File: config.mk
export PLATFORM = asap7
export DESIGN_NAME = pin_keypad_frontend_flat
export DESIGN_NICKNAME = d
export VERILOG_FILES = /design/src/rtl/pin_keypad_frontend_pkg.sv /design/src/rtl/pin_keypad_frontend_if.sv /design/src/rtl/pin_button_debounce.sv /design/src/rtl/pin_keypad_frontend.sv /design/src/flat_wrapper.sv
export SDC_FILE = /design/constraint.sdc
export NUM_CORES = 1
export LEC_CHECK = 0
export BUFFER_PORTS_ARGS = -buffer_cell BUFx2_ASAP7_75t_R
export CAP_MARGIN = 40
export CORE_MARGIN = 1.5
export CORE_UTILIZATION = 30
export CORNER = TC
export DETAILED_ROUTE_END_ITERATION = 8
export PLACE_DENSITY_LB_ADDON = 0.15
export SLEW_MARGIN = 30
export SYNTH_ARGS = -nofsm -noshare
export SYNTH_HDL_FRONTEND = slang
export SYNTH_SLANG_ARGS = --single-unit
File: constraint.sdc
# times in ps, capacitances in fF
create_clock -name clk -period 570 [get_ports clk]
set_input_delay 28.5 -clock clk [delete_from_list [all_inputs] [get_ports clk]]
set_output_delay 28.5 -clock clk [all_outputs]
set_load 1 [all_outputs]
File: src/rtl/pin_keypad_frontend_pkg.sv
// pin_keypad_frontend_pkg
// Shared types and helpers for the keypad front end: FSM state encoding,
// digit and button widths, and the one-hot/population-count helpers used
// by the press encoder.
package pin_keypad_frontend_pkg;

  localparam int DIGIT_W   = 2;
  localparam int BTN_COUNT = 4;

  typedef enum logic [1:0] {
    ST_IDLE         = 2'd0,
    ST_EMIT         = 2'd1,
    ST_WAIT_RELEASE = 2'd2
  } fe_state_t;

  // One-hot button vector to binary digit value; only called with a
  // single bit set, anything else maps to 0.
  function automatic logic [DIGIT_W-1:0] onehot_to_bin(input logic [BTN_COUNT-1:0] oh);
    logic [DIGIT_W-1:0] bin;
    case (oh)
      4'b0001: bin = 2'd0;
      4'b0010: bin = 2'd1;
      4'b0100: bin = 2'd2;
      4'b1000: bin = 2'd3;
      default: bin = 2'd0;
    endcase
    return bin;
  endfunction

  // Number of buttons set in a vector.
  function automatic logic [2:0] btn_count(input logic [BTN_COUNT-1:0] v);
    logic [2:0] n;
    n = 3'd0;
    for (int i = 0; i < BTN_COUNT; i++) begin
      n = n + {2'b00, v[i]};
    end
    return n;
  endfunction

endpackage

File: src/rtl/pin_keypad_frontend_if.sv
// pin_keypad_frontend_if
// Link between the keypad front end and the PIN checker.
//   checker_ready : checker idle (checker -> front end)
//   digit         : last accepted digit value
//   submit        : one-cycle strobe, digit valid in the same cycle
//   entry_count   : digits accepted in the current entry
//   entry_done    : pulse with the submit of the final digit of a PIN
//   timeout_abort : pulse when a partial entry times out
//   chord_err     : pulse when several buttons were pressed together
// master = front end, slave = checker.
interface pin_keypad_frontend_if;
  import pin_keypad_frontend_pkg::*;

  logic               checker_ready;
  logic [DIGIT_W-1:0] digit;
  logic               submit;
  logic [2:0]         entry_count;
  logic               entry_done;
  logic               timeout_abort;
  logic               chord_err;

  modport master (
    input  checker_ready,
    output digit, submit, entry_count, entry_done, timeout_abort, chord_err
  );

  modport slave (
    output checker_ready,
    input  digit, submit, entry_count, entry_done, timeout_abort, chord_err
  );
endinterface

File: src/rtl/pin_button_debounce.sv
// pin_button_debounce
// Two-flop synchroniser followed by a persistence counter for one raw
// button. The stable output flips only after the synchronised value has
// disagreed with it for DEBOUNCE_CYCLES consecutive clocks.
//   clk    : system clock
//   reset  : asynchronous active-low reset
//   raw    : asynchronous button input
//   stable : debounced, registered button state
module pin_button_debounce #(
  parameter int DEBOUNCE_CYCLES = 16
) (
  input  logic clk,
  input  logic reset,
  input  logic raw,
  output logic stable
);

  localparam int             DW       = $clog2(DEBOUNCE_CYCLES) + 1;
  localparam logic [DW-1:0]  CNT_FLIP = DW'(DEBOUNCE_CYCLES);
  localparam logic [DW-1:0]  CNT_ONE  = DW'(32'd1);

  logic          sync1_r;
  logic          sync2_r;
  logic [DW-1:0] cnt_r;
  logic          stable_r;

  // Synchroniser, mismatch counter and stable state.
  always_ff @(posedge clk or negedge reset) begin
    if (!reset) begin
      sync1_r  <= 1'b0;
      sync2_r  <= 1'b0;
      cnt_r    <= {DW{1'b0}};
      stable_r <= 1'b0;
    end else begin
      sync1_r <= raw;
      sync2_r <= sync1_r;
      if (sync2_r == stable_r) begin
        cnt_r <= {DW{1'b0}};
      end else if (cnt_r == CNT_FLIP) begin
        // Counter already holds DEBOUNCE_CYCLES earlier mismatches; this is
        // the cycle the mismatch has lasted long enough.
        stable_r <= sync2_r;
        cnt_r    <= {DW{1'b0}};
      end else begin
        cnt_r <= cnt_r + CNT_ONE;
      end
    end
  end

  assign stable = stable_r;

endmodule

File: src/rtl/pin_keypad_frontend.sv
// pin_keypad_frontend
// Conditions four digit buttons and turns each clean single press into a
// digit plus submit strobe for the PIN checker. Rejects chords, counts
// digits within an entry and aborts a partial entry on inactivity.
//   clk     : system clock
//   reset   : asynchronous active-low reset
//   btn_raw : raw buttons, bit k pressed = digit value k
//   bus     : checker link (master side), see pin_keypad_frontend_if
module pin_keypad_frontend
  import pin_keypad_frontend_pkg::*;
#(
  parameter int DEBOUNCE_CYCLES = 16,
  parameter int TIMEOUT_CYCLES  = 1024,
  parameter int PIN_DIGITS      = 4
) (
  input  logic                 clk,
  input  logic                 reset,
  input  logic [BTN_COUNT-1:0] btn_raw,
  pin_keypad_frontend_if.master bus
);

  localparam int            TW       = $clog2(TIMEOUT_CYCLES) + 1;
  localparam logic [TW-1:0] TMO_LAST = TW'(TIMEOUT_CYCLES - 1);
  localparam logic [TW-1:0] TMR_ONE  = TW'(32'd1);
  localparam logic [2:0]    CNT_LAST = 3'(PIN_DIGITS - 1);

  logic [BTN_COUNT-1:0] stable_s;
  logic [BTN_COUNT-1:0] stable_prev_r;
  logic [BTN_COUNT-1:0] rise_s;
  logic                 press_s;
  logic                 multi_s;
  logic                 accept_s;
  logic                 tmo_hit_s;

  fe_state_t            state_r;
  logic [DIGIT_W-1:0]   digit_r;
  logic                 submit_r;
  logic [2:0]           entry_count_r;
  logic                 entry_done_r;
  logic                 timeout_abort_r;
  logic                 chord_err_r;
  logic [TW-1:0]        tmr_r;

  for (genvar k = 0; k < BTN_COUNT; k++) begin : g_btn
    pin_button_debounce #(
      .DEBOUNCE_CYCLES (DEBOUNCE_CYCLES)
    ) u_debounce (
      .clk    (clk),
      .reset  (reset),
      .raw    (btn_raw[k]),
      .stable (stable_s[k])
    );
  end

  // Previous debounced state, used to spot rising edges.
  always_ff @(posedge clk or negedge reset) begin
    if (!reset) begin
      stable_prev_r <= {BTN_COUNT{1'b0}};
    end else begin
      stable_prev_r <= stable_s;
    end
  end

  // Press detection, chord detection, accept and timeout-expiry decode.
  always_comb begin
    rise_s    = stable_s & ~stable_prev_r;
    press_s   = (state_r == ST_IDLE) && (rise_s != {BTN_COUNT{1'b0}});
    multi_s   = (btn_count(stable_s) >= 3'd2);
    accept_s  = press_s && !multi_s && bus.checker_ready;
    tmo_hit_s = (entry_count_r != 3'd0) && (tmr_r == TMO_LAST);
  end

  // Inter-digit timer: idle at 0 with no partial entry, restarts on each
  // accepted digit.
  always_ff @(posedge clk or negedge reset) begin
    if (!reset) begin
      tmr_r <= {TW{1'b0}};
    end else if (accept_s || (entry_count_r == 3'd0) || tmo_hit_s) begin
      tmr_r <= {TW{1'b0}};
    end else begin
      tmr_r <= tmr_r + TMR_ONE;
    end
  end

  // Entry FSM with registered strobes. The submit/digit/count update is
  // registered on the transition into EMIT so the strobe is high exactly
  // while the FSM sits in EMIT.
  always_ff @(posedge clk or negedge reset) begin
    if (!reset) begin
      state_r         <= ST_IDLE;
      digit_r         <= {DIGIT_W{1'b0}};
      submit_r        <= 1'b0;
      entry_count_r   <= 3'd0;
      entry_done_r    <= 1'b0;
      timeout_abort_r <= 1'b0;
      chord_err_r     <= 1'b0;
    end else begin
      submit_r        <= 1'b0;
      entry_done_r    <= 1'b0;
      timeout_abort_r <= 1'b0;
      chord_err_r     <= 1'b0;

      // An accept in the expiry cycle restarts the entry instead.
      if (tmo_hit_s && !accept_s) begin
        timeout_abort_r <= 1'b1;
        entry_count_r   <= 3'd0;
      end

      case (state_r)
        ST_IDLE: begin
          if (press_s) begin
            if (multi_s) begin
              chord_err_r <= 1'b1;
              state_r     <= ST_WAIT_RELEASE;
            end else if (bus.checker_ready) begin
              digit_r  <= onehot_to_bin(stable_s);
              submit_r <= 1'b1;
              if (entry_count_r == CNT_LAST) begin
                entry_done_r  <= 1'b1;
                entry_count_r <= 3'd0;
              end else begin
                entry_count_r <= entry_count_r + 3'd1;
              end
              state_r <= ST_EMIT;
            end else begin
              state_r <= ST_WAIT_RELEASE;
            end
          end else begin
            state_r <= ST_IDLE;
          end
        end
        ST_EMIT: begin
          state_r <= ST_WAIT_RELEASE;
        end
        ST_WAIT_RELEASE: begin
          if (stable_s == {BTN_COUNT{1'b0}}) begin
            state_r <= ST_IDLE;
          end else begin
            state_r <= ST_WAIT_RELEASE;
          end
        end
        default: begin
          state_r <= ST_IDLE;
        end
      endcase
    end
  end

  assign bus.digit         = digit_r;
  assign bus.submit        = submit_r;
  assign bus.entry_count   = entry_count_r;
  assign bus.entry_done    = entry_done_r;
  assign bus.timeout_abort = timeout_abort_r;
  assign bus.chord_err     = chord_err_r;

endmodule

File: src/flat_wrapper.sv
// flat-port wrapper written by rule: the top's interface ports become plain ports
module pin_keypad_frontend_flat import pin_keypad_frontend_pkg::*;
#(
  parameter int DEBOUNCE_CYCLES = 16,
  parameter int TIMEOUT_CYCLES  = 1024,
  parameter int PIN_DIGITS      = 4
)
  (clk, reset, btn_raw, bus_checker_ready, bus_digit, bus_submit, bus_entry_count, bus_entry_done, bus_timeout_abort, bus_chord_err);
  pin_keypad_frontend_if bus_i ();
  input  logic clk;
  input  logic reset;
  input  logic [BTN_COUNT-1:0] btn_raw;
  input wire logic [$bits(bus_i.checker_ready)-1:0] bus_checker_ready;
  output wire logic [$bits(bus_i.digit)-1:0] bus_digit;
  output wire logic [$bits(bus_i.submit)-1:0] bus_submit;
  output wire logic [$bits(bus_i.entry_count)-1:0] bus_entry_count;
  output wire logic [$bits(bus_i.entry_done)-1:0] bus_entry_done;
  output wire logic [$bits(bus_i.timeout_abort)-1:0] bus_timeout_abort;
  output wire logic [$bits(bus_i.chord_err)-1:0] bus_chord_err;
  assign bus_i.checker_ready = bus_checker_ready;
  assign bus_digit = bus_i.digit;
  assign bus_submit = bus_i.submit;
  assign bus_entry_count = bus_i.entry_count;
  assign bus_entry_done = bus_i.entry_done;
  assign bus_timeout_abort = bus_i.timeout_abort;
  assign bus_chord_err = bus_i.chord_err;
  pin_keypad_frontend #(.DEBOUNCE_CYCLES(DEBOUNCE_CYCLES), .TIMEOUT_CYCLES(TIMEOUT_CYCLES), .PIN_DIGITS(PIN_DIGITS)) u_core (.clk(clk), .reset(reset), .btn_raw(btn_raw), .bus(bus_i));
endmodule
==> results of run 1 <==
==> power by group <==
part           switching [W]   total, W  internal (W)
registers          0.0000115   0.000105     0.0000933
clock network      0.0000451   0.000102     0.0000567
logic              0.0000170  0.0000414     0.0000244
==> registers in the layout, summed over array words and instances (netlist names) <==
| signal | flops |
|---|---|
| u_core.bus.entry_done | 1 |
| u_core.state_r | 2 |
| u_core.bus.timeout_abort | 1 |
| u_core.tmr_r | 11 |
| u_core.g_btn.u_debounce.sync2_r | 4 |
| u_core.g_btn.u_debounce.sync1_r | 4 |
| u_core.bus.digit | 2 |
| u_core.g_btn.u_debounce.cnt_r | 20 |
| u_core.g_btn.u_debounce.stable | 4 |
| u_core.bus.chord_err | 1 |
| u_core.stable_prev_r | 4 |
| u_core.bus.entry_count | 3 |
==> cell usage in the layout (no fill, tap or decap), types with 3 or more instances in the layout <==
master	count
AND2x2	13
AND3x1	16
AND3x2	6
AND4x1	8
AO21x1	4
BUFx2	28
BUFx4	9
DFFASRHQNx1	57
INVx1	30
INVx2	4
NAND2x1	14
OA21x2	8
OAI21x1	13
OR3x1	17
TIEHIx1	57
XNOR2x2	3
XOR2x2	14
==> worst paths after layout <==
path / start / endpoint / slack, ps / cells after the start
setup reg to reg: u_core.g_btn[3].u_debounce.stable / u_core.tmr_r[8] / 236 / 6
min in group clk: bus_checker_ready / u_core.state_r[1] / 9 / 4
setup / recovery: u_core.g_btn[3].u_debounce.stable / u_core.tmr_r[8] / 236 / 6
hold / removal: reset / u_core.g_btn[1].u_debounce.cnt_r[2] / 2 / 3
max in group asynchronous: reset / u_core.g_btn[0].u_debounce.cnt_r[3] / 493 / 4
hold reg to reg: u_core.g_btn[1].u_debounce.sync1_r / u_core.g_btn[1].u_debounce.sync2_r / 46 / 1
==> stage by stage <==
step / worst slack, ps / std cells / util
after global routing: 220 / 408 / 0.375
after CTS: 233 / 406 / 0.372
final: 236 / 408 / 0.375
after global placement: 240 / 378 / 0.349
after floorplan: 281 / 285 / -
after detailed placement: 234 / 378 / 0.349
==> area by class of cell <==
type | count | area (sq um)
Sequential cell | 57 | 21.6
Tie cell | 57 | 2.49
Multi-Input combinational cell | 131 | 13.9
Clock inverter | 3 | 0.233
Clock buffer | 13 | 1.68
Tap cell | 82 | 2.39
Timing Repair Buffer | 30 | 2.45
Inverter | 35 | 1.65
Fill cell | 623 | 77.4
==> cells by family after synthesis <==
| family | Yosys count |
|---|---|
| other cells | 1 |
| xor+xnor | 17 |
| buf+inv | 40 |
| flops | 57 |
| compound gates | 32 |
| simple gates | 82 |
==> per-layer routing <==
layer	vias up	track usage	share of wire
M7	-	0	0
M3	51	0.0666	0.46
M6	0	0	0
M4	19	0.0154	0.051
M1	879	-	-
M5	0	0.0211	0.035
M2	1291	0.0844	0.45
==> worst reg2reg max path, stage delays in order (launching register included) <==
cell         delay, ps
DFFASRHQNx1         91
OA211x2             63
OA21x2              31
NAND2x2             21
INVx5               16
AOI211x1            52
AND3x2              43
==> flow_metrics.env, run 1 <==
export IMPL_hold_buffers=12
export IMPL_synth_seq_cells=57
export IMPL_ys_seq_area_frac=0.571
export IMPL_synth_most_common_cell="DFFASRHQNx1"
export IMPL_worstPathArrival_ps=378
export IMPL_dr_wl_m3_um=261
export IMPL_port_buffers=15
export IMPL_wl_um=566
export IMPL_synth_top_cell_area_share=0.571
export IMPL_finalInstanceArea_sq_um=46.4
export IMPL_die_w_um=14.2
export IMPL_tns_ps=0
export IMPL_total_power_w=0.000248
export IMPL_via_per_inst=5.49
export IMPL_crit_path_start_kind="flip-flop"
export IMPL_ctsHtreeMaxLevel=3
export IMPL_skew_ps=3.69
export IMPL_synthCells=229
export IMPL_hold_violations=0
export IMPL_hpwlAfterDp_um=385
export IMPL_netlist_top_cells_area="DFFASRHQNx1 (57%), XOR2x2 (5.9%), OAI21x1 (4.0%)"
export IMPL_yosysUniqueCellTypes=27
export IMPL_yosys_warnings=1
export IMPL_areaGrowthSynthToFinish_pct=22.6
export IMPL_globalplace_congestion=0.499
export IMPL_grt_max_degree=58
export IMPL_dr_first_iter_drc_count=25
export IMPL_track_usage=0.0377
export IMPL_num_vias=2240
export IMPL_initial_utilization=0.306
export IMPL_cp_slowest_cell="DFFASRHQNx1"
export IMPL_drcViolationCount=0
export IMPL_cts_tree="built"
export IMPL_cp_slowest_stage_delay_ps=91
export IMPL_run_status="finished clean"
export IMPL_timing_hold_ws_ps=2.39
export IMPL_cts_setup_buffers=0
export IMPL_power_leakage_nw=31.3
export IMPL_dieArea_sq_um=202
export IMPL_numClockSinks=57
export IMPL_synth_adder_area_share=0
export IMPL_ant_nets=0
export IMPL_required_ps=614
export IMPL_grt_pass1_wl_um=941
export IMPL_insertion_delay_ps=61
export IMPL_grt_ovfl_total=0
export IMPL_cts_root_buffer="BUFx4"
export IMPL_synth_comb_area_leader="simple AND/OR/NAND/NOR gates"
export IMPL_period_needed_ps=334
export IMPL_route_detailed_wl_per_inst_um=1.39
export IMPL_first_pass_iters=2
export IMPL_cts_buffer_depth=2
export IMPL_drive_gt1_frac=0.307
export IMPL_nets=328
export IMPL_synth_main_ff_cell="DFFASRHQNx1"
export IMPL_vdd_drop_max_v=0.00305
export IMPL_async_flop_share=1.00
export IMPL_hp_class="in -> async"
export IMPL_synth_compound_area_frac=0.0963
export IMPL_clk_pin_slew_worst_paths_ps=20
export IMPL_finalCritPeriodShare=0.586
export IMPL_diodes=0
export IMPL_p_per_area_nw_per_um2=5350
export IMPL_synth_top_area_cell="DFFASRHQNx1"
export IMPL_die_h_um=14.2
export IMPL_wl_m2_um=254
export IMPL_setup_viol=0
export IMPL_finalMaxSlewViolations=0
export IMPL_syn_avg_cell_area_sq_um=0.165
export IMPL_coreArea_sq_um=124
export IMPL_path_delay_family="compound AO/OA/AOI/OAI gates"
export IMPL_worstSetupEndpointType="flip-flop"
export IMPL_placed_cell_area_sq_um=43.2
export IMPL_drv_cap=0
export IMPL_grt_setup_unrepaired="false"
export IMPL_path_cells="OA211x2 -> OA21x2 -> NAND2x2 -> INVx5 -> AOI211x1 -> AND3x2"
export IMPL_critPathBufInv=1
export IMPL_postCtsResizedCells=0
export IMPL_grt_pass1_vias=2088
export IMPL_syn_cell_area_sq_um=37.8
export IMPL_crit_fanout=10
export IMPL_synth_xor_area_frac=0.0721
export IMPL_cts_made_buffers=9
export IMPL_worstMarginPinSlew_ps=97.8
export IMPL_fmax_ghz=2.99
export IMPL_yosys_area_share_simple=0.198
export IMPL_dr_wl_m4_um=29
export IMPL_worstSetupPathType="reg -> reg"
export IMPL_synthTopCellsByCount="DFFASRHQNx1 (57), INVx1 (30), OR3x1 (17)"
export IMPL_num_rows=41
export IMPL_ios=16
export IMPL_max_slew_margin=0.694
Note: power is estimated with default switching activity, not from simulation.
==> inputs of run 2 (changes only) <==
--- a/config.mk
+++ b/config.mk
@@ -5,6 +5,7 @@
 export SDC_FILE = /design/constraint.sdc
 export NUM_CORES = 1
 export LEC_CHECK = 0
+export ABC_AREA = 1
 export BUFFER_PORTS_ARGS = -buffer_cell BUFx2_ASAP7_75t_R
 export CAP_MARGIN = 40
 export CORE_MARGIN = 1.5
==> constraint.sdc (replaced) <==
# times in ps, capacitances in fF
create_clock -name clk -period 270 [get_ports clk]
set_input_delay 13.5 -clock clk [delete_from_list [all_inputs] [get_ports clk]]
set_output_delay 13.5 -clock clk [all_outputs]
set_load 1 [all_outputs]
==> run 2 against run 1 <==
  * Sequential cell count unchanged
  * Die area up 7.2%
  * First-iteration DRC count grew 72%
  * Critical path depth increased by 1
  * Synthesized cell count up 11%
==> flow_metrics.env, run 2 <==
export IMPL_r2r_end="u_core.tmr_r[6]"
export IMPL_fmax_ghz=3.88
export IMPL_worstSetupEndpointType="flip-flop"
export IMPL_globalplace_congestion=0.499
export IMPL_coreArea_sq_um=136
export IMPL_r2r_start="u_core.g_btn[1].u_debounce.stable"
export IMPL_drive_gt1_frac=0.326
export IMPL_path_cells="AND2x4 -> NAND2x2 -> AOI21x1 -> AOI21x1 -> NAND2x2 -> BUFx3 -> NOR2x2"
export IMPL_path_delay_family="flip-flops"
export IMPL_synthCells=254
export IMPL_synth_seq_cells=57
export IMPL_ctsHtreeMaxLevel=3
export IMPL_numClockSinks=57
export IMPL_nets=373
export IMPL_grt_pass1_vias=2249
export IMPL_drcViolationCount=0
export IMPL_yosysUniqueCellTypes=27
export IMPL_num_vias=2368
export IMPL_reg2reg_slack_ps=12
export IMPL_via_per_inst=5.18
export IMPL_vdd_drop_max_v=0.00289
export IMPL_diodes=0
export IMPL_max_slew_margin=0.697
export IMPL_finalInstanceArea_sq_um=51.2
export IMPL_num_rows=43
export IMPL_cts_made_buffers=9
export IMPL_synth_top_cell_area_share=0.523
export IMPL_cts_root_buffer="BUFx4"
export IMPL_synthTopCellsByCount="DFFASRHQNx1 (57), INVx1 (40), AND3x1 (24)"
export IMPL_period_needed_ps=258
export IMPL_largest_reg_flops=20
export IMPL_skew_ps=4.55
export IMPL_holdPathStages=5
export IMPL_route_detailed_wl_per_inst_um=1.33
export IMPL_run_status="finished clean"
export IMPL_grt_setup_unrepaired="false"
export IMPL_cp_slowest_stage_delay_ps=91
export IMPL_track_usage=0.0386
export IMPL_nFillCells=668
export IMPL_netlist_top_cells_area="DFFASRHQNx1 (52%), NOR2x2 (5.6%), AND3x1 (5.1%)"
export IMPL_synth_top_area_cell="DFFASRHQNx1"
export IMPL_critPathBufInv=1
export IMPL_final_cells=457
export IMPL_cp_slowest_cell="DFFASRHQNx1"
export IMPL_worstPathArrival_ps=300
export IMPL_first_pass_iters=2
export IMPL_insertion_delay_ps=62
export IMPL_yosys_warnings=1
export IMPL_async_flop_share=1.00
export IMPL_cts_buffer_depth=2
export IMPL_die_h_um=14.7
export IMPL_final_cell_mix="DFFASRHQNx1 (57), TIEHIx1 (57), INVx1 (40)"
export IMPL_power_leakage_nw=36.7
export IMPL_required_ps=312
export IMPL_dp_cells=418
export IMPL_placed_cell_area_sq_um=47.5
export IMPL_synth_main_ff_cell="DFFASRHQNx1"
export IMPL_hp_class="in -> reg"
export IMPL_layout_setup_ws_ps=12.4
export IMPL_areaGrowthSynthToFinish_pct=24.0
export IMPL_drv_cap=0
export IMPL_grt_pass1_wl_mm=1.04
export IMPL_finalCritPeriodShare=0.954
export IMPL_worstSetupPathType="reg -> reg"
export IMPL_cp_depth=7
export IMPL_wl_um=608
export IMPL_reg2regPathDepth=7
export IMPL_place_ws_ps=1.54
export IMPL_synth_most_common_cell="DFFASRHQNx1"
export IMPL_min_from="bus_checker_ready"
export IMPL_worstMarginPinSlew_ps=97.0
export IMPL_syn_avg_cell_area_sq_um=0.163
export IMPL_syn_cell_area_sq_um=41.3
export IMPL_grt_ovfl_total=0
export IMPL_initial_utilization=0.304
export IMPL_postCtsResizedCells=0
export IMPL_ant_nets=0
export IMPL_cts_tree="built"
export IMPL_dieArea_sq_um=217
export IMPL_top_register="u_core.g_btn.u_debounce.cnt_r"
export IMPL_tns_ps=0
export IMPL_fin_util=0.377
export IMPL_hpwlAfterDp_um=439
export IMPL_ios=16
export IMPL_setup_viol=0
export IMPL_ys_seq_area_frac=0.523
export IMPL_crit_fanout=5
export IMPL_hold_violations=0
export IMPL_dr_first_iter_drc_count=43
export IMPL_reg_top3="u_core.g_btn.u_debounce.cnt_r: 20 flops, u_core.tmr_r: 11 flops"
export IMPL_hold_path_end="u_core.state_r[1]"
export IMPL_port_buffers=15
export IMPL_crit_path_start_kind="flip-flop"
export IMPL_grt_max_degree=37
export IMPL_p_per_area_nw_per_um2=8350
export IMPL_finalMaxSlewViolations=0
export IMPL_clk_pin_slew_worst_paths_ps=21
export IMPL_die_w_um=14.7
==> run 2: cell type report <==
type	count	area (sq um)	area share
Tap cell	86	2.51	0.0489
Sequential cell	57	21.6	0.422
Timing Repair Buffer	49	3.88	0.0757
Multi-Input combinational cell	146	16.5	0.322
Inverter	46	2.23	0.0435
Tie cell	57	2.49	0.0486
Clock buffer	16	2.03	0.0395
==> run 2: routing by layer <==
layer | vias to the layer above | track usage | wire length, um
M1 | 959 | - | -
M2 | 1343 | 0.0878 | 275
M3 | 46 | 0.0677 | 286
M4 | 20 | 0.0148 | 23
M5 | 0 | 0.0213 | 22
M6 | 0 | 0 | 0
M7 | - | 0 | 0
==> run 2: per-stage QoR <==
step,hold slack [ps],power [W]
after floorplan,-7.66,0.000190
after global placement,19.1,0.000200
after detailed placement,19.0,0.000200
after CTS,0.913,0.000433
after global routing,4.59,0.000446
final,5.76,0.000428
==> run 2: kinds of logic after synthesis <==
logic type	share of synthesized area
buffers and inverters	0.0766
XOR/XNOR	0.0660
AO/OA/AOI/OAI	0.0924
flip-flops	0.523
other	0.00106
AND/OR/NAND/NOR	0.241
==> run 2: tightest hold or removal path, delay by kind of cell <==
family | cells | cell delay [ps]
simple gates | 1 | 15
compound gates | 2 | 20
buf+inv | 2 | 32
==> run 2: timing repair <==
item                                   4_1_cts  5_1_grt
endpoints found under the hold margin       28       10
setup buffers                                2        0
hold buffers                                20        1
setup endpoints to repair                    1        0
==> run 2: power by group <==
part           switching [W]  internal, W  total [W]  leakage, nW
sequential        0.00000470     0.000160   0.000165         8.65
combinational      0.0000222    0.0000144  0.0000366         25.5
clock              0.0000889     0.000138   0.000226         2.61
==> run 2: how the worst max path moves through the flow <==
stage                                 startpoint  slack [ps]                  end
2_1_floorplan                    u_core.tmr_r[4]          17      u_core.tmr_r[1]
3_3_place_gp   u_core.g_btn[1].u_debounce.stable           4      u_core.tmr_r[4]
3_5_place_dp   u_core.g_btn[1].u_debounce.stable           2      u_core.tmr_r[4]
4_1_cts        u_core.g_btn[1].u_debounce.stable          13      u_core.tmr_r[6]
5_1_grt        u_core.g_btn[1].u_debounce.stable           3  u_core.bus.digit[0]
6_report       u_core.g_btn[1].u_debounce.stable          12      u_core.tmr_r[6]
==> inputs of run 3 (changes only) <==
--- a/config.mk
+++ b/config.mk
@@ -5,9 +5,9 @@
 export SDC_FILE = /design/constraint.sdc
 export NUM_CORES = 1
 export LEC_CHECK = 0
-export ABC_AREA = 1
 export BUFFER_PORTS_ARGS = -buffer_cell BUFx2_ASAP7_75t_R
 export CAP_MARGIN = 40
+export CORE_ASPECT_RATIO = 1.2
 export CORE_MARGIN = 1.5
 export CORE_UTILIZATION = 30
 export CORNER = TC
==> run 3 against run 2 <==
  * Routed wire length shrank 1.5%
  * Largest power group is now sequential cells
  * Critical path depth is the same
  * Clock skew shrank 1.1 ps
  * Clock-buffer cell count shrank 2
  * Sequential power grew 31%
  * Sequential cell count is the same
  * Critical endpoint is now u_core.tmr_r[5]
==> flow_metrics.env, run 3 (synthesized netlist as in run 1, its figures left out) <==
export IMPL_run_status="finished clean"
export IMPL_drv_cap=0
export IMPL_port_buffers=15
export IMPL_fin_util=0.397
export IMPL_cp_depth=7
export IMPL_vdd_drop_max_v=0.00374
export IMPL_num_vias=2326
export IMPL_coreArea_sq_um=124
export IMPL_cts_buffer_depth=2
export IMPL_swShare=0.283
export IMPL_clkPwrFrac=0.382
export IMPL_cp_slowest_stage_delay_ps=77
export IMPL_drive_gt1_frac=0.369
export IMPL_hold_violations=0
export IMPL_dr_wl_m3_um=304
export IMPL_cts_tree="built"
export IMPL_cts_root_buffer="BUFx4"
export IMPL_period_needed_ps=270
export IMPL_worstMarginPinSlew_ps=122
export IMPL_first_pass_iters=2
export IMPL_initial_utilization=0.305
export IMPL_diodes=0
export IMPL_die_h_um=15.3
export IMPL_die_w_um=13.3
export IMPL_path_delay_family="compound AO/OA/AOI/OAI gates"
export IMPL_p_comb_frac=0.221
export IMPL_fmax_ghz=3.71
export IMPL_route_detailed_wl_per_inst_um=1.34
export IMPL_worstSetupPathType="reg -> reg"
export IMPL_grt_ovfl_total=0
export IMPL_worstSetupEndpointType="flip-flop"
export IMPL_finalMaxSlewViolations=0
export IMPL_top_register="u_core.g_btn.u_debounce.cnt_r"
export IMPL_finalCritPeriodShare=1.00
export IMPL_numClockSinks=57
export IMPL_dr_wl_m4_um=35
export IMPL_hp_class="in -> reg"
export IMPL_worstPathArrival_ps=313
export IMPL_final_cells=448
export IMPL_track_usage=0.0395
export IMPL_dr_first_iter_drc_count=67
export IMPL_skew_ps=3.45
export IMPL_final_cell_mix="DFFASRHQNx1 (57), TIEHIx1 (57), BUFx2 (35)"
export IMPL_largest_reg_flops=20
export IMPL_drcViolationCount=0
export IMPL_power_switching_w=0.000154
export IMPL_path_cells="OA211x2 -> OA21x2 -> NAND2x2 -> INVx5 -> AOI211x1 -> BUFx6f -> AND3x2"
export IMPL_dp_cells=408
export IMPL_crit_path_start_kind="flip-flop"
export IMPL_p_int_w=0.000390
export IMPL_insertion_delay_ps=60
export IMPL_setup_viol=0
export IMPL_p_per_area_nw_per_um2=11000
export IMPL_ant_nets=0
export IMPL_globalplace_congestion=0.501
export IMPL_holdPathStages=4
export IMPL_num_rows=45
export IMPL_grt_max_degree=32
export IMPL_seqPwrFrac=0.397
export IMPL_clk_pin_slew_worst_paths_ps=19
export IMPL_top_layer="M5"
export IMPL_dieArea_sq_um=203
export IMPL_grt_pass1_vias=2243
export IMPL_ctsHtreeMaxLevel=3
export IMPL_ios=16
export IMPL_max_slew_margin=0.619
export IMPL_crit_fanout=10
export IMPL_grt_setup_unrepaired="true"
export IMPL_cp_slowest_cell="DFFASRHQNx1"
export IMPL_total_power_w=0.000543
export IMPL_grt_pass1_wl_mm=1.02
export IMPL_reg2reg_slack_ps=0.1
export IMPL_via_per_inst=5.19
export IMPL_power_leakage_nw=36.7
export IMPL_hpwlAfterDp_um=426
export IMPL_nets=361
export IMPL_wl_m2_um=240
export IMPL_reg2regPathDepth=7
export IMPL_wl_um=599
export IMPL_cts_made_buffers=9
export IMPL_areaGrowthSynthToFinish_pct=30.2
export IMPL_required_ps=313
export IMPL_critPathBufInv=2
export IMPL_reg_top3="u_core.g_btn.u_debounce.cnt_r: 20 flops, u_core.tmr_r: 11 flops"
-- run 3: path summary, 6_finish.rpt --
check                                                        start                                   to
max in group asynchronous                                    reset                  u_core.bus.digit[1]
worst max register to register   u_core.g_btn[1].u_debounce.stable                      u_core.tmr_r[5]
worst min register to register  u_core.g_btn[1].u_debounce.sync1_r   u_core.g_btn[1].u_debounce.sync2_r
worst max-delay path             u_core.g_btn[1].u_debounce.stable                      u_core.tmr_r[5]
min in group asynchronous                                    reset  u_core.g_btn[3].u_debounce.cnt_r[3]
worst min-delay path                                    btn_raw[3]   u_core.g_btn[3].u_debounce.sync1_r
-- run 3: final cells by class --
cell class,instances,area (sq um)
Fill cell,651,74.7
Sequential cell,57,21.6
Multi-Input combinational cell,131,13.9
Timing Repair Buffer,63,5.13
Tap cell,90,2.62
Tie cell,57,2.49
Clock buffer,14,1.75
Inverter,35,1.65
Clock inverter,1,0.0729
-- run 3: power by group through the flow --
| stage | Clock, W | Sequential (W) | Combinational (W) |
|---|---|---|---|
| 6_report | 0.000208 | 0.000216 | 0.000120 |
| 5_1_grt | 0.000223 | 0.000218 | 0.000126 |
| 4_1_cts | 0.000214 | 0.000216 | 0.000113 |
| 3_5_place_dp | 0 | 0.000221 | 0.000108 |
| 3_3_place_gp | 0 | 0.000221 | 0.000107 |
| 2_1_floorplan | 0 | 0.000223 | 0.0000724 |
-- run 3: stage by stage --
stage,instance area [sq um],setup slack [ps],hold slack [ps],setup TNS [ps]
after floorplan,40.3,-18.4,-7.66,-161
after global placement,45.5,3.27,19.0,0
after detailed placement,45.5,0.838,19.0,0
after CTS,48.7,0.418,0.812,0
after global routing,49.3,-7.30,0.389,-63.3
final,49.3,0.132,4.38,0
-- run 3: per-layer routing --
layer  track usage  up-vias
M1               -      944
M2          0.0826     1307
M3          0.0772       57
M4          0.0154       18
M5          0.0184        0
M6               0        0
M7               0        -
-- run 3: worst reg2reg max path, stage delays in order (launching register included) --
cell and delay, ps:
DFFASRHQNx1 77, OA211x2 50, OA21x2 29, NAND2x2 17, INVx5 8, AOI211x1 17, BUFx6f 25, AND3x2 30
-- run 3: what timing repair did --
item / 4_1_cts / 5_1_grt
resized for setup: 0 / 1
setup endpoints to repair: 7 / 12
pin swaps: 2 / 1
hold endpoints to repair: 31 / 2
hold buffers: 17 / 2
setup buffers: 2 / 4
